## src/rtl/pipe_hazard_ctrl.sv

```systemverilog
// Pipeline sequencing controller: PC/stage-register enables and flushes for load-use, branch/jump and dmem wait.
// Optional performance counters are enabled by defining PIPE_HAZARD_PERF_EN.
module pipe_hazard_ctrl #(
    parameter int unsigned MEM_TIMEOUT = 16
) (
    input  logic        clk,
    input  logic        rst,
    input  logic [4:0]  id_rs,
    input  logic [4:0]  id_rt,
    input  logic        ex_mem_read,
    input  logic [4:0]  ex_rt,
    input  logic        ex_branch_taken,
    input  logic        id_jump,
    input  logic        dmem_req,
    input  logic        dmem_ready,
    output logic        pc_en,
    output logic        if_id_en,
    output logic        id_ex_en,
    output logic        ex_mem_en,
    output logic        mem_wb_en,
    output logic        if_id_flush,
    output logic        id_ex_flush,
`ifdef PIPE_HAZARD_PERF_EN
    output logic [31:0] stall_cycles,
    output logic [31:0] flush_cycles,
`endif
    output logic        mem_err
);

    typedef enum logic [1:0] {
        RUN      = 2'd0,
        MEM_WAIT = 2'd1,
        ERR      = 2'd2
    } state_t;

    localparam logic [7:0] TIMEOUT_CNT = 8'(MEM_TIMEOUT);

    state_t     state_q, state_d;
    logic [7:0] wait_cnt_q, wait_cnt_d;

    // ctl packing: {pc_en, if_id_en, id_ex_en, ex_mem_en, mem_wb_en, if_id_flush, id_ex_flush}
    logic [6:0] run_ctl;
    logic [6:0] ctl;
    logic       load_use;
    logic       err_out;

    assign load_use = ex_mem_read && (ex_rt != 5'd0) &&
                      ((ex_rt == id_rs) || (ex_rt == id_rt));

    // Unfrozen decision shared by RUN and the MEM_WAIT release cycle.
    always_comb begin
        run_ctl = 7'b11111_00;
        if (ex_branch_taken) begin
            run_ctl = 7'b11111_11;
        end else if (load_use) begin
            run_ctl = 7'b00111_01;
        end else if (id_jump) begin
            run_ctl = 7'b11111_10;
        end
    end

    always_comb begin
        state_d    = state_q;
        wait_cnt_d = wait_cnt_q;
        ctl        = 7'b00000_00;
        err_out    = 1'b0;
        if (rst) begin
            ctl        = 7'b00000_11;
            state_d    = RUN;
            wait_cnt_d = 8'd0;
        end else begin
            case (state_q)
                RUN: begin
                    if (dmem_req && !dmem_ready) begin
                        state_d    = MEM_WAIT;
                        wait_cnt_d = 8'd1;
                    end else begin
                        ctl = run_ctl;
                    end
                end
                MEM_WAIT: begin
                    if (!dmem_ready) begin
                        if (wait_cnt_q == TIMEOUT_CNT) begin
                            state_d = ERR;
                        end else begin
                            wait_cnt_d = wait_cnt_q + 8'd1;
                        end
                    end else begin
                        ctl        = run_ctl;
                        state_d    = RUN;
                        wait_cnt_d = 8'd0;
                    end
                end
                ERR: begin
                    err_out = 1'b1;
                end
                default: begin
                    state_d    = RUN;
                    wait_cnt_d = 8'd0;
                end
            endcase
        end
    end

    always_ff @(posedge clk) begin
        if (rst) begin
            state_q    <= RUN;
            wait_cnt_q <= 8'd0;
        end else begin
            state_q    <= state_d;
            wait_cnt_q <= wait_cnt_d;
        end
    end

    assign {pc_en, if_id_en, id_ex_en, ex_mem_en, mem_wb_en, if_id_flush, id_ex_flush} = ctl;
    assign mem_err = err_out;

`ifdef PIPE_HAZARD_PERF_EN
    logic [31:0] stall_cycles_q, stall_cycles_d;
    logic [31:0] flush_cycles_q, flush_cycles_d;

    // Saturating event counters; reset and ERR cycles are not counted as stalls.
    always_comb begin
        stall_cycles_d = stall_cycles_q;
        flush_cycles_d = flush_cycles_q;
        if (!rst && state_q != ERR && !pc_en && stall_cycles_q != 32'hFFFF_FFFF) begin
            stall_cycles_d = stall_cycles_q + 32'd1;
        end
        if (!rst && if_id_flush && flush_cycles_q != 32'hFFFF_FFFF) begin
            flush_cycles_d = flush_cycles_q + 32'd1;
        end
    end

    always_ff @(posedge clk) begin
        if (rst) begin
            stall_cycles_q <= 32'd0;
            flush_cycles_q <= 32'd0;
        end else begin
            stall_cycles_q <= stall_cycles_d;
            flush_cycles_q <= flush_cycles_d;
        end
    end

    assign stall_cycles = stall_cycles_q;
    assign flush_cycles = flush_cycles_q;
`endif

endmodule

```

## config.mk

```make
export PLATFORM = asap7
export DESIGN_NAME = pipe_hazard_ctrl
export DESIGN_NICKNAME = d
export VERILOG_FILES = /design/src/rtl/pipe_hazard_ctrl.sv
export SDC_FILE = /design/constraint.sdc
export NUM_CORES = 1
export LEC_CHECK = 0
export BUFFER_PORTS_ARGS = -buffer_cell BUFx2_ASAP7_75t_R
export CAP_MARGIN = 20
export CORE_MARGIN = 3
export CORE_UTILIZATION = 54
export CORNER = WC
export CTS_CLUSTER_SIZE = 20
export DETAILED_ROUTE_END_ITERATION = 10
export GPL_ROUTABILITY_DRIVEN = 0
export HOLD_SLACK_MARGIN = 3.0
export MAX_ROUTING_LAYER = M5
export PLACE_DENSITY = 0.85
export SLEW_MARGIN = 20
export SYNTH_ARGS = -nofsm -noshare
export SYNTH_HDL_FRONTEND = slang
export SYNTH_SLANG_ARGS = --single-unit
```

## constraint.sdc

```tcl
# times in ps, capacitances in fF
create_clock -name clk -period 670 [get_ports clk]
set_input_delay 167.5 -clock clk [delete_from_list [all_inputs] [get_ports clk]]
set_output_delay 167.5 -clock clk [all_outputs]
set_load 1 [all_outputs]
```

## asap7_excerpts/config.mk

```make
# From asap7/config.mk (excerpt)
# A value set with ?= is a default, which the design's own settings replace.
export DONT_USE_CELLS          = *x1p*_ASAP7* *xp*_ASAP7*
export DONT_USE_CELLS          += SDF* ICG*
export IO_PLACER_H             ?= M4
export IO_PLACER_V             ?= M5
export PLACE_DENSITY ?= 0.60
export MIN_ROUTING_LAYER       ?= M2
export MIN_CLK_ROUTING_LAYER   ?= M4
export MAX_ROUTING_LAYER       ?= M7
```

## asap7_excerpts/tech.lef

```lef
# From asap7/lef/asap7_tech_1x_201209.lef (excerpt)
LAYER M2
  TYPE ROUTING ;
  DIRECTION HORIZONTAL ;
  WIDTH 0.018 ;
  PITCH 0.045 0.036 ;
END M2
LAYER M3
  TYPE ROUTING ;
  DIRECTION VERTICAL ;
  PITCH 0.036 ;
  WIDTH 0.018 ;
END M3
LAYER M4
  TYPE ROUTING ;
  DIRECTION HORIZONTAL ;
  PITCH 0.048 ;
  WIDTH 0.024 ;
END M4
LAYER M5
  TYPE ROUTING ;
  DIRECTION VERTICAL ;
  PITCH 0.048 ;
  WIDTH 0.024 ;
END M5
LAYER M6
  TYPE ROUTING ;
  DIRECTION HORIZONTAL ;
  PITCH 0.064 ;
  WIDTH 0.032 ;
END M6
LAYER M7
  TYPE ROUTING ;
  DIRECTION VERTICAL ;
  PITCH 0.064 ;
  WIDTH 0.032 ;
  TYPE ROUTING ;
  DIRECTION VERTICAL ;
END M7
# From asap7/lef/asap7sc7p5t_28_R_1x_220121a.lef (excerpt)
SITE asap7sc7p5t
  CLASS CORE ;
  SIZE 0.054 BY 0.270 ;
END asap7sc7p5t
```

## asap7_excerpts/setRC.tcl

```tcl
# From asap7/setRC.tcl (excerpt)
# kohm/um and fF/um, for estimates until the routed wires are extracted.
set_layer_rc -layer M2 -resistance 4.62311E-02 -capacitance 1.84542E-01
set_layer_rc -layer M3 -resistance 3.63251E-02 -capacitance 1.53955E-01
set_layer_rc -layer M4 -resistance 2.03083E-02 -capacitance 1.89434E-01
set_layer_rc -layer M5 -resistance 1.93005E-02 -capacitance 1.71593E-01
set_layer_rc -layer M6 -resistance 1.18619E-02 -capacitance 1.76146E-01
set_layer_rc -layer M7 -resistance 1.25311E-02 -capacitance 1.47030E-01
set_wire_rc -signal -resistance 3.23151E-02 -capacitance 1.73323E-01
set_wire_rc -clock -resistance 5.13971E-02 -capacitance 1.44549E-01
```

## asap7_excerpts/cells.lib

```liberty
/* Excerpt of the cell library that the flow read, with its values unchanged. Cells: for some kinds
   of gate, the type with the most instances after synthesis (run 1). It also covers part of the
   worst setup path after layout (run 1). Delay tables are given for some arcs of that path, cut to
   the rows and columns near its slews and loads. Where several tables fit an arc's edges, the
   slowest sets its delay; tables that set no delay on this path are left out. Units and nominal
   conditions, the same in each file, are given once. Other cells, attributes and tables are
   omitted. */
/* asap7/lib/NLDM/asap7sc7p5t_AO_RVT_SS_nldm_211120.lib.gz */
library (asap7sc7p5t_AO_RVT_SS_nldm_211120) {
  delay_model : table_lookup;
  capacitive_load_unit (1,ff);
  leakage_power_unit : "1pW";
  time_unit : "1ps";
  voltage_unit : "1V";
  input_threshold_pct_fall : 50;
  input_threshold_pct_rise : 50;
  nom_temperature : 100;
  nom_voltage : 0.63;
  output_threshold_pct_fall : 50;
  output_threshold_pct_rise : 50;
  slew_lower_threshold_pct_fall : 10;
  slew_lower_threshold_pct_rise : 10;
  slew_upper_threshold_pct_fall : 90;
  slew_upper_threshold_pct_rise : 90;
  operating_conditions (PVT_0P63V_100C) {
    process : 1;
    temperature : 100;
    voltage : 0.63;
  }
  lu_table_template (delay_template_7x7_x1) {
    variable_1 : input_net_transition;
    variable_2 : total_output_net_capacitance;
  }
  cell (AO21x1_ASAP7_75t_R) {
    area : 0.08748;
    pin (Y) {
      direction : output;
      function : "(A1 * A2) + (B)";
      timing () {
        related_pin : "A1";
        timing_sense : positive_unate;
        timing_type : combinational;
        cell_fall (delay_template_7x7_x1) {
          index_1 ("20, 40");
          index_2 ("0.72, 1.44, 2.88");
          values ( \
            "33.9511, 38.566, 46.5066", \
            "39.9389, 44.5827, 52.5318" \
          );
        }
      }
      timing () {
        related_pin : "A2";
        timing_sense : positive_unate;
        timing_type : combinational;
        cell_fall (delay_template_7x7_x1) {
          index_1 ("10, 20, 40");
          index_2 ("0.72, 1.44, 2.88");
          values ( \
            "29.8134, 34.3991, 42.2846", \
            "32.7014, 37.2763, 45.1823", \
            "38.4522, 42.9665, 50.8931" \
          );
        }
      }
    }
    pin (A1) {
      direction : input;
      capacitance : 0.514506;
    }
    pin (A2) {
      direction : input;
      capacitance : 0.528252;
    }
    pin (B) {
      direction : input;
      capacitance : 0.529141;
    }
  }
}
/* asap7/lib/NLDM/asap7sc7p5t_INVBUF_RVT_SS_nldm_220122.lib.gz */
library (asap7sc7p5t_INVBUF_RVT_SS_nldm_211120) {
  lu_table_template (delay_template_7x7_x1) {
    variable_1 : input_net_transition;
    variable_2 : total_output_net_capacitance;
  }
  cell (BUFx2_ASAP7_75t_R) {
    area : 0.0729;
    pin (Y) {
      direction : output;
      function : "A";
      timing () {
        related_pin : "A";
        timing_sense : positive_unate;
        timing_type : combinational;
        cell_fall (delay_template_7x7_x1) {
          index_1 ("5, 10, 20");
          index_2 ("1.44, 2.88");
          values ( \
            "27.6902, 32.3373", \
            "29.3422, 33.9744", \
            "32.9584, 37.607" \
          );
        }
      }
    }
    pin (A) {
      direction : input;
      capacitance : 0.5065;
    }
  }
  cell (INVx1_ASAP7_75t_R) {
    area : 0.04374;
    leakage_power () {
      value : 707.158;
    }
    pin (Y) {
      direction : output;
      function : "!A";
    }
    pin (A) {
      direction : input;
      capacitance : 0.578766;
    }
  }
}
/* asap7/lib/NLDM/asap7sc7p5t_SEQ_RVT_SS_nldm_220123.lib */
library (asap7sc7p5t_SEQ_RVT_SS_nldm_220123) {
  cell (DFFHQNx1_ASAP7_75t_R) {
    area : 0.2916;
    leakage_power () {
      value : 3148.24;
    }
    pin (QN) {
      direction : output;
      function : "IQN";
    }
    pin (CLK) {
      direction : input;
      capacitance : 0.446638;
    }
    pin (D) {
      direction : input;
      capacitance : 0.524726;
    }
    ff (IQN,IQNN) {
      clocked_on : "CLK";
      next_state : "!D";
    }
  }
}
/* asap7/lib/NLDM/asap7sc7p5t_SIMPLE_RVT_SS_nldm_211120.lib.gz */
library (asap7sc7p5t_SIMPLE_RVT_SS_nldm_211120) {
  lu_table_template (delay_template_7x7_x1) {
    variable_1 : input_net_transition;
    variable_2 : total_output_net_capacitance;
  }
  cell (OR5x1_ASAP7_75t_R) {
    area : 0.11664;
    pin (Y) {
      direction : output;
      function : "(A) + (B) + (C) + (D) + (E)";
      timing () {
        related_pin : "E";
        timing_sense : positive_unate;
        timing_type : combinational;
        cell_fall (delay_template_7x7_x1) {
          index_1 ("10, 20, 40");
          index_2 ("0.72, 1.44, 2.88");
          values ( \
            "71.802, 78.8959, 90.0949", \
            "73.7134, 80.7947, 91.9709", \
            "76.7967, 83.8743, 95.0801" \
          );
        }
      }
    }
    pin (A) {
      direction : input;
      capacitance : 0.483058;
    }
    pin (B) {
      direction : input;
      capacitance : 0.434739;
    }
    pin (C) {
      direction : input;
      capacitance : 0.433194;
    }
    pin (D) {
      direction : input;
      capacitance : 0.434474;
    }
    pin (E) {
      direction : input;
      capacitance : 0.47167;
    }
  }
  cell (XOR2x2_ASAP7_75t_R) {
    area : 0.16038;
    leakage_power () {
      value : 3291.53;
    }
    pin (Y) {
      direction : output;
      function : "(A * !B) + (!A * B)";
      timing () {
        related_pin : "A";
        timing_sense : positive_unate;
        timing_type : combinational;
        when : "!B";
        cell_fall (delay_template_7x7_x1) {
          index_1 ("10, 20, 40");
          index_2 ("1.44, 2.88, 5.76");
          values ( \
            "41.1186, 46.6898, 55.6935", \
            "43.9556, 49.5256, 58.5288", \
            "50.4115, 55.9178, 64.9187" \
          );
        }
      }
    }
    pin (A) {
      direction : input;
      capacitance : 0.847255;
    }
    pin (B) {
      direction : input;
      capacitance : 0.901156;
    }
  }
}
```

---- Cells and area after synthesis (run 1), for the excerpt's cell types ----
cells by type
  cell              count  total area (µm²)
  INVx1             12     0.525
  XOR2x2            11     1.764
  DFFHQNx1          10     2.916
  AO21x1            9      0.787
  OR5x1             5      0.583
  BUFx2             4      0.292
  other types (19)  40     4.330
  total             91     11.197

---- Slew, load and delay along the final worst setup path (run 1) ----
With extracted wires. A load is pins plus wire; the timer also models wire resistance, so a delay can differ from the table's value at that load.
launch
  path type ............................... input -> output
  arrival at the input port ............... 167.5 ps
arcs
  cell    timing arc  edges       wire delay to the input (ps)  slew at the input (ps)  fanout  load capacitance (fF)  arc delay (ps)
  BUFx2   A->Y        fall->fall  0.1                           0.2                     3       2.33                   28.9
  XOR2x2  A->Y        fall->fall  0.2                           19.5                    1       0.62                   40.7
  OR5x1   E->Y        fall->fall  0.0                           14.5                    1       0.71                   72.6
  AO21x1  A1->Y       fall->fall  0.1                           25.5                    3       2.17                   44.2
  AO21x1  A2->Y       fall->fall  0.1                           29.9                    1       0.58                   34.7
  AO21x1  A2->Y       fall->fall  0.0                           13.7                    1       0.60                   30.1
  BUFx2   A->Y        fall->fall  0.0                           14.0                    1       1.46                   30.8
end of the path
  arrival ................................. 450.2 ps
  data required time ...................... 502.5 ps
  setup slack ............................. 52.3 ps

==> results of run 1 <==
## per-stage QoR
stage	cells	cell area, sq um	setup WS [ps]	total power, mW
after CTS	149	14.1	50.7	0.0343
after global placement	145	13.7	54.3	0.0240
after global routing	149	14.1	43.6	0.0351
final	149	14.1	52.3	0.0341
after floorplan	91	11.2	113	0.0212
after detailed placement	145	13.7	51.3	0.0241
## layer usage
metal / vias to the layer above / track usage [%]
M1: 364 / -
M2: 421 / 4.03
M3: 51 / 5.85
M4: 31 / 2.49
M5: 0 / 2.07
M6: 0 / -
M7: - / -
## report_power, final
part           leakage (nW)  switching, mW  internal (mW)  total (mW)
Combinational           136        0.00337        0.00532     0.00883
Sequential             25.6       0.000481         0.0141      0.0146
Clock                  4.71        0.00498        0.00568      0.0107
## state kept, by name, summed over array words and instances, names as in the netlist
signal,flops
wait_cnt_q,8
state_q,2
## logic make-up (layout without fill, tap and decap cells)
| family | count (synthesis) | count (layout) |
|---|---|---|
| buf+inv | 17 | 45 |
| simple gates | 31 | 31 |
| flops | 10 | 10 |
| xor+xnor | 13 | 13 |
| compound gates | 20 | 20 |
## Yosys cell counts (all sizes together)
library cell  instances
INV                  12
XOR2                 11
DFFHQN               10
AO21                  9
AND3                  6
NAND2                 6
BUF                   5
OA21                  5
OR5                   5
AND2                  4
NOR2                  3
OR4                   3
AOI21                 2
OA211                 2
OR3                   2
XNOR2                 2
AND4                  1
AO31                  1
OA31                  1
OR2                   1
## worst max-delay path: stages
cell and delay [ps]:
BUFx2_ASAP7_75t_R 29, XOR2x2_ASAP7_75t_R 41, OR5x1_ASAP7_75t_R 73, AO21x1_ASAP7_75t_R 44
AO21x1_ASAP7_75t_R 35, AO21x1_ASAP7_75t_R 30, BUFx2_ASAP7_75t_R 31
## cell type report
class | instances | area [sq um] | area share (%)
well taps | 30 | 0.875 | 6.21
flip-flops and latches | 10 | 2.92 | 20.7
multi-input cells | 64 | 7.32 | 52.0
inverters | 12 | 0.525 | 3.73
repair buffers | 29 | 2.11 | 15.0
clock buffers | 4 | 0.335 | 2.38
## path summary, 6_finish.rpt
path                                                   end  slack, ps
worst max-delay path                           if_id_flush         52
worst min-delay path            wait_cnt_q[6]$_SDFFE_PP0P_        106
worst max register to register  wait_cnt_q[7]$_SDFFE_PP0P_        288
worst min register to register  wait_cnt_q[6]$_SDFFE_PP0P_        106
==> results.yml, run 1 <==
clock_tree:
  tritoncts.num_buffers: 3
  ctsHtreeMaxLevel: 1
  cts_post_setup_buffers_inserted: 0
  clock_latency_ps: 60
  post_cts_hold_fix_bufs: 0
  max-clock-path-buffers: 2
  clk_pin_slew_worst_paths_ps: 33
  root_buffer: "BUFx2_ASAP7_75t_R"
  cts_tree: "built"
  clock_sink_total: 10
  post_cts.resized_instances: 0
logic_synthesis:
  synth_xor_area_share_pct: 18.7
  synth.cell_area_sq_um: 11.2
  yosysSeqAreaShare_pct: 26.0
  synth-warning-count: 1
  avgSynthCellArea_sq_um: 0.123
  synth_area_leaders: "DFFHQNx1_ASAP7_75t_R (26%), XOR2x2_ASAP7_75t_R (16%), AO21x1_ASAP7_75t_R (7.0%)"
  synth_cell_type_count: 25
  synth-compound-area-share_pct: 19.8
  synth-simple-area-share_pct: 26.8
  yosysTopAreaCell: "DFFHQNx1_ASAP7_75t_R"
  synthesis.instances: 91
  yosys_register_bits: 10
  netlist.area_leader.share_pct: 26.0
  main_combinational_cell_family_by_area_after_synthesis: "simple AND/OR/NAND/NOR gates"
  adder_cell_share_of_the_synthesized_area_pct: 0
  postSynthNetCount: 113
run:
  max_cap_viol_count: 0
route:
  drt-pass1-iter-count: 2
  drt_drc_violations_left: 0
  vias: 867
  detail_route.wl_per_cell_microns: 1.81
  drt-m2-wl_microns: 71
  wl_microns: 270
  routed-wl-m4_microns: 34
  top_layer_used: "M5"
  postRouteAntennaNets: 0
  drt_first_iter_violations: 11
  route.m3.wl_microns: 128
  post_drt_via_cell_ratio: 5.82
worst_setup_path:
  critical_path.startpoint_type: "input pin"
  r2r_cells: 4
  worst_setup_path_startpoint: "ex_rt[1]"
  setup.worst_path.end_class: "output pin"
  maximum_fanout_along_the_worst_path: 3
  crit_type: "input pin to output pin"
  arrival_ps: 450
  critical_path.reg2reg.startpoint: "wait_cnt_q[0]$_SDFFE_PP0P_"
  critPathRequiredTime_ps: 502
sta:
  report.final.setup_viol: 0
  final.setup.tns_ps: 0
  max_slew.worst_pin.slew_ps: 112
  worst_clock_skew_ps: 4.85
  slew_headroom_pct: 65.2
  slew_violations: 0
  timing.final.crit_share_pct: 92.2
  finalHoldWorstSlack_ps: 106
  grt_setup_unrepaired: "no"
  fmax_mhz: 1620
  final-hold-violation-count: 0
  final.min_clock_period_ps: 618
placed_design:
  portBuffers: 29
  post-dp-hpwl_microns: 242
floorplan:
  num_rows: 15
  area_of_the_die_sq_um: 111
  num_io_pins: 30
  coreArea_sq_um: 18.2
  die_height_microns: 10.6
  die-width_microns: 10.6
  initial_utilization_pct: 61.7
min_path:
  min_from: "wait_cnt_q[6]$_SDFFE_PP0P_"
  worstHoldPathType: "register to register"
  timing.hold.worst_path_depth: 2
power_and_ir_drop:
  powerDensity_nw_per_um2: 2420
  cellLeakagePower_nw: 166
  power.ir.vdd_worst_mv: 0.985
layout:
  nets: 142
  antenna-diode-count: 0
  drive_above_1_share_pct: 51.3
  utilization_pct: 77.6
  layout_common_cells: "BUFx2_ASAP7_75t_R (32), INVx1_ASAP7_75t_R (12), XOR2x2_ASAP7_75t_R (11), DFFHQNx1_ASAP7_75t_R (10), AO21x1_ASAP7_75t_R (9)"
  fill_cells: 101
  syn_to_final_growth_pct: 25.8
  mostFrequentLayoutCell: "BUFx2_ASAP7_75t_R"
grt:
  grt_pass1_wl_microns: 403
  grt_pass1_vias: 854
  globalRouteOverflowTotal: 0
  grt_max_degree: 9
  all_layer_gr_usage_pct: 3.79
run_status:
  outcome: "completed"
Note: power is estimated with default switching activity, not from simulation.
==> run 2, diff against run 1 <==
- GPL_TIMING_DRIVEN: default -> 0
==> run 2 against run 1 <==
Flip-flop and latch count unchanged. Maximum frequency decreased by 1.4%. Clock skew fell by 0.66 ps. Hold slack improved by 0.27 ps. Core utilization rose by 2.4 points. Sequential power is essentially flat. Total power rose by 2.4%. Critical path type unchanged. Largest cell class unchanged. Largest power group unchanged.
==> results.yml, run 2 (synthesis gave the netlist of run 1 again) <==
run_status:
  outcome: "completed"
placed_design:
  portBuffers: 29
  post-dp-hpwl_microns: 237
grt:
  grt_max_degree: 9
  grt_pass1_vias: 917
  all_layer_gr_usage_pct: 3.91
  globalRouteOverflowTotal: 0
  grt_pass1_wl_microns: 426
floorplan:
  num_io_pins: 30
  area_of_the_die_sq_um: 111
  die-width_microns: 10.6
  die_height_microns: 10.6
  initial_utilization_pct: 61.7
  coreArea_sq_um: 18.2
  num_rows: 15
layout:
  layout_common_cells: "BUFx2_ASAP7_75t_R (36), INVx1_ASAP7_75t_R (12), XOR2x2_ASAP7_75t_R (11), DFFHQNx1_ASAP7_75t_R (10), AO21x1_ASAP7_75t_R (9)"
  largest_register_ffs: 8
  regMostFlops: "wait_cnt_q"
  drive_above_1_share_pct: 53.2
  regArea_sq_um: 2.92
  multiInputGateArea_sq_um: 7.32
  fill_cells: 91
  mostFrequentLayoutCell: "BUFx2_ASAP7_75t_R"
  antenna-diode-count: 0
  biggestRegsByFlops: "wait_cnt_q: 8 flops, state_q: 2 flops"
  syn_to_final_growth_pct: 29.7
  nets: 147
clock_tree:
  cts_tree: "built"
  post_cts.resized_instances: 0
  root_buffer: "BUFx2_ASAP7_75t_R"
  clock_latency_ps: 60
  tritoncts.num_buffers: 3
  max-clock-path-buffers: 2
  post_cts_hold_fix_bufs: 0
  clock_sink_total: 10
  ctsHtreeMaxLevel: 1
  cts_post_setup_buffers_inserted: 0
  clk_pin_slew_worst_paths_ps: 31
power_and_ir_drop:
  power.ir.vdd_worst_mv: 1.24
  clkPwrFrac_pct: 30.8
  sequentialPowerShare_pct: 41.1
  power_switching_uw: 9.11
  combPwrFrac_pct: 28.1
  fin_total_pwr_uw: 34.9
  switching_share_pct: 26.1
  p_int_uw: 25.7
  powerDensity_nw_per_um2: 2410
  cellLeakagePower_nw: 174
worst_setup_path:
  arrival_ps: 459
  setup.worst_path.end_class: "output pin"
  critical_path.startpoint_type: "input pin"
  maximum_fanout_along_the_worst_path: 3
  critPathRequiredTime_ps: 502
  crit_type: "input pin to output pin"
route:
  wl_microns: 270
  drt-m2-wl_microns: 75
  post_drt_via_cell_ratio: 5.73
  drt_first_iter_violations: 9
  postRouteAntennaNets: 0
  detail_route.wl_per_cell_microns: 1.75
  drt-pass1-iter-count: 2
  vias: 883
  drt_drc_violations_left: 0
  route.m3.wl_microns: 129
  routed-wl-m4_microns: 30
sta:
  report.final.setup_viol: 0
  worst_clock_skew_ps: 4.19
  slew_violations: 0
  grt_setup_unrepaired: "no"
  slew_headroom_pct: 72.6
  fmax_mhz: 1600
  final.min_clock_period_ps: 627
  max_slew.worst_pin.slew_ps: 87.7
  final.setup.tns_ps: 0
  final-hold-violation-count: 0
  timing.final.crit_share_pct: 93.5
min_path:
  worstHoldPathType: "register to register"
run:
  max_cap_viol_count: 0
-- run 2: changes by cell type in the layout (fill, tap and decap cells not counted) --
cell                change
BUFx6f_ASAP7_75t_R      +1
BUFx2_ASAP7_75t_R       +4
-- run 2: through the flow --
| step | utilization (%) | std cells | hold slack, ps | cell area, sq um | worst slack [ps] |
|---|---|---|---|---|---|
| 3_5_place_dp | 78.2 | 150 | 106 | 14.2 | 44.1 |
| 2_1_floorplan | - | 91 | 102 | 11.2 | 113 |
| 3_3_place_gp | 78.2 | 150 | 105 | 14.2 | 45.6 |
| 5_1_grt | 80.0 | 154 | 110 | 14.5 | 36.3 |
| 6_report | 80.0 | 154 | 107 | 14.5 | 43.4 |
| 4_1_cts | 80.0 | 154 | 106 | 14.5 | 43.6 |
-- run 2: cell type report --
cell class                 instances  area share [%]
clock buffer                       4            2.31
multi-input combinational         64            50.4
sequential                        10            20.1
buffer                             5            3.01
timing repair buffer              29            14.6
inverter                          12            3.61
tap                               30            6.02
-- run 2: per-layer routing --
| layer | GRT usage [%] | up-vias | share of wire [%] |
|---|---|---|---|
| M7 | - | - | 0 |
| M6 | - | 0 | 0 |
| M5 | 1.56 | 0 | 13 |
| M4 | 2.52 | 26 | 11 |
| M3 | 6.31 | 50 | 48 |
| M2 | 4.37 | 433 | 28 |
| M1 | - | 374 | - |
-- run 2: final timing paths --
check	from	slack [ps]	end	depth (start not counted)
hold reg to reg	wait_cnt_q[6]$_SDFFE_PP0P_	107	wait_cnt_q[6]$_SDFFE_PP0P_	2
hold / removal	wait_cnt_q[6]$_SDFFE_PP0P_	107	wait_cnt_q[6]$_SDFFE_PP0P_	2
setup reg to reg	state_q[1]$_SDFFE_PP0P_	288	wait_cnt_q[7]$_SDFFE_PP0P_	5
setup / recovery	ex_rt[1]	43	pc_en	7
-- run 2: worst max-delay path: stages --
cell,delay [ps]
BUFx2_ASAP7_75t_R,29
XOR2x2_ASAP7_75t_R,41
OR5x1_ASAP7_75t_R,72
AO21x1_ASAP7_75t_R,46
OA21x2_ASAP7_75t_R,44
BUFx2_ASAP7_75t_R,29
BUFx2_ASAP7_75t_R,30
-- run 2: power by group through the flow --
stage | clock (mW) | combinational (mW) | sequential [mW]
after CTS | 0.0109 | 0.00989 | 0.0144
after floorplan | 0 | 0.00629 | 0.0149
after global placement | 0 | 0.00976 | 0.0149
after detailed placement | 0 | 0.00984 | 0.0149
after global routing | 0.0115 | 0.0103 | 0.0144
final | 0.0108 | 0.00981 | 0.0144
==> run 3, diff against run 2 <==
- CORE_UTILIZATION: 54 -> 50
- CTS_CLUSTER_DIAMETER: default -> 10
- PLACE_DENSITY: 0.85 -> 0.8
- clock period: 670 -> 656 ps (I/O delays scaled with it)
==> run 3 against run 2 <==
First-iteration DRC count is 22% lower. Critical endpoint unchanged. Sequential power is essentially flat. Clock power about the same. Total power is 1.9% higher. Global-route usage is 0.13 points lower. Clock skew shrank 0.59 ps. Via count decreased by 1.1%. Register-to-register slack got worse by 13 ps. Critical path depth unchanged. Largest power group unchanged. Largest cell class unchanged.
==> results.yml, run 3 (synthesis gave the netlist of run 1 again) <==
min_path:
  timing.hold.worst_path_depth: 2
  holdPathEnd: "wait_cnt_q[6]$_SDFFE_PP0P_"
  min_from: "wait_cnt_q[6]$_SDFFE_PP0P_"
  worstHoldPathType: "register to register"
power_and_ir_drop:
  power.ir.vdd_worst_mv: 1.06
  power_switching_uw: 9.21
  powerDensity_nw_per_um2: 2440
  fin_total_pwr_uw: 35.6
  switching_share_pct: 25.9
  p_int_uw: 26.2
  clkPwrFrac_pct: 30.7
  sequentialPowerShare_pct: 41.2
  combPwrFrac_pct: 28.0
  cellLeakagePower_nw: 174
clock_tree:
  post_cts_hold_fix_bufs: 0
  clock_sink_total: 10
  post_cts.resized_instances: 0
  ctsHtreeMaxLevel: 1
  max-clock-path-buffers: 2
  clock_latency_ps: 60
  cts_tree: "built"
  cts_post_setup_buffers_inserted: 0
  clk_pin_slew_worst_paths_ps: 31
  root_buffer: "BUFx2_ASAP7_75t_R"
  tritoncts.num_buffers: 3
sta:
  report.final.setup_viol: 0
  max_slew.worst_pin.slew_ps: 87.7
  final.min_clock_period_ps: 617
  grt_setup_unrepaired: "no"
  slew_violations: 0
  final-hold-violation-count: 0
  slew_headroom_pct: 72.6
  worst_clock_skew_ps: 3.59
  final.setup.tns_ps: 0
  timing.final.crit_share_pct: 94.0
  fmax_mhz: 1620
  final_critical_path_setup_slack_ps: 39.3
floorplan:
  die_height_microns: 10.7
  coreArea_sq_um: 20.3
  area_of_the_die_sq_um: 115
  initial_utilization_pct: 55.2
  num_rows: 16
  die-width_microns: 10.7
  num_io_pins: 30
route:
  detail_route.wl_per_cell_microns: 1.70
  drt-pass1-iter-count: 2
  vias: 873
  drt_drc_violations_left: 0
  post_drt_via_cell_ratio: 5.60
  wl_microns: 265
  postRouteAntennaNets: 0
  drt_first_iter_violations: 7
worst_setup_path:
  critical_path.startpoint_type: "input pin"
  regToRegEndpoint: "wait_cnt_q[7]$_SDFFE_PP0P_"
  critPathRequiredTime_ps: 492
  critical_path.reg2reg.startpoint: "state_q[1]$_SDFFE_PP0P_"
  maximum_fanout_along_the_worst_path: 3
  r2r_slack_ps: 275
  arrival_ps: 453
  crit_type: "input pin to output pin"
  setup.worst_path.end_class: "output pin"
  r2r_cells: 5
placed_design:
  placedInstanceArea_sq_um: 14.2
  portBuffers: 29
  post-place-ws_ps: 37.1
  post-dp-hpwl_microns: 237
layout:
  mostFrequentLayoutCell: "BUFx2_ASAP7_75t_R"
  fill_cells: 117
  layout_common_cells: "BUFx2_ASAP7_75t_R (36), INVx1_ASAP7_75t_R (12), XOR2x2_ASAP7_75t_R (11), DFFHQNx1_ASAP7_75t_R (10), AO21x1_ASAP7_75t_R (9)"
  antenna-diode-count: 0
  biggestRegsByFlops: "wait_cnt_q: 8 flops, state_q: 2 flops"
  drive_above_1_share_pct: 53.2
  regArea_sq_um: 2.92
  nets: 147
  largest_register_ffs: 8
  stdcell_area_sq_um: 14.6
  regMostFlops: "wait_cnt_q"
  syn_to_final_growth_pct: 30.2
  multiInputGateArea_sq_um: 7.32
run_status:
  outcome: "completed"
grt:
  grt_pass1_wl_microns: 413
  grt_pass1_vias: 902
  globalRouteOverflowTotal: 0
  all_layer_gr_usage_pct: 3.78
  grt_max_degree: 9
run:
  max_cap_viol_count: 0
run 3: stage by stage:
step	utilization [%]	cells	hold WS (ps)
global route	71.8	156	110
floorplan	-	91	102
CTS	71.8	156	105
detailed placement	70.2	152	104
finish	71.8	156	105
global placement	70.2	152	105
run 3: worst max-delay path by stage:
stage                   from  endpoint  depth (start not counted)
floorplan           id_rs[1]     pc_en                          5
CTS                 ex_rt[1]     pc_en                          7
finish              ex_rt[1]     pc_en                          7
detailed placement  ex_rt[1]     pc_en                          7
global placement    ex_rt[1]     pc_en                          7
global route        ex_rt[0]     pc_en                          7
run 3: cell type report:
cell class / instances / share of cell area [%]
multi-input combinational: 64 / 50.2
buffer: 5 / 3.00
sequential: 10 / 20.0
inverter: 12 / 3.60
timing repair buffer: 29 / 14.5
tap: 32 / 6.40
clock buffer: 4 / 2.30
run 3: routing by layer:
metal / GRT usage (%) / wire length (microns) / vias to the layer above
M7: - / 0 / -
M6: - / 0 / 0
M5: 1.39 / 25 / 0
M4: 2.55 / 32 / 26
M3: 6.25 / 134 / 50
M2: 4.08 / 72 / 423
M1: - / - / 374
run 3: power groups by stage:
stage                     registers, mW  clock network, mW  logic (mW)
after global routing             0.0147             0.0115      0.0106
after global placement           0.0152                  0     0.00997
after CTS                        0.0147             0.0110      0.0101
after floorplan                  0.0152                  0     0.00642
final                            0.0147             0.0109     0.00997
after detailed placement         0.0152                  0      0.0101
run 3: worst max-delay path: stages:
cell and delay (ps):
BUFx2_ASAP7_75t_R 29, XOR2x2_ASAP7_75t_R 41, OR5x1_ASAP7_75t_R 72, AO21x1_ASAP7_75t_R 45, OA21x2_ASAP7_75t_R 43, BUFx2_ASAP7_75t_R 29, BUFx2_ASAP7_75t_R 29
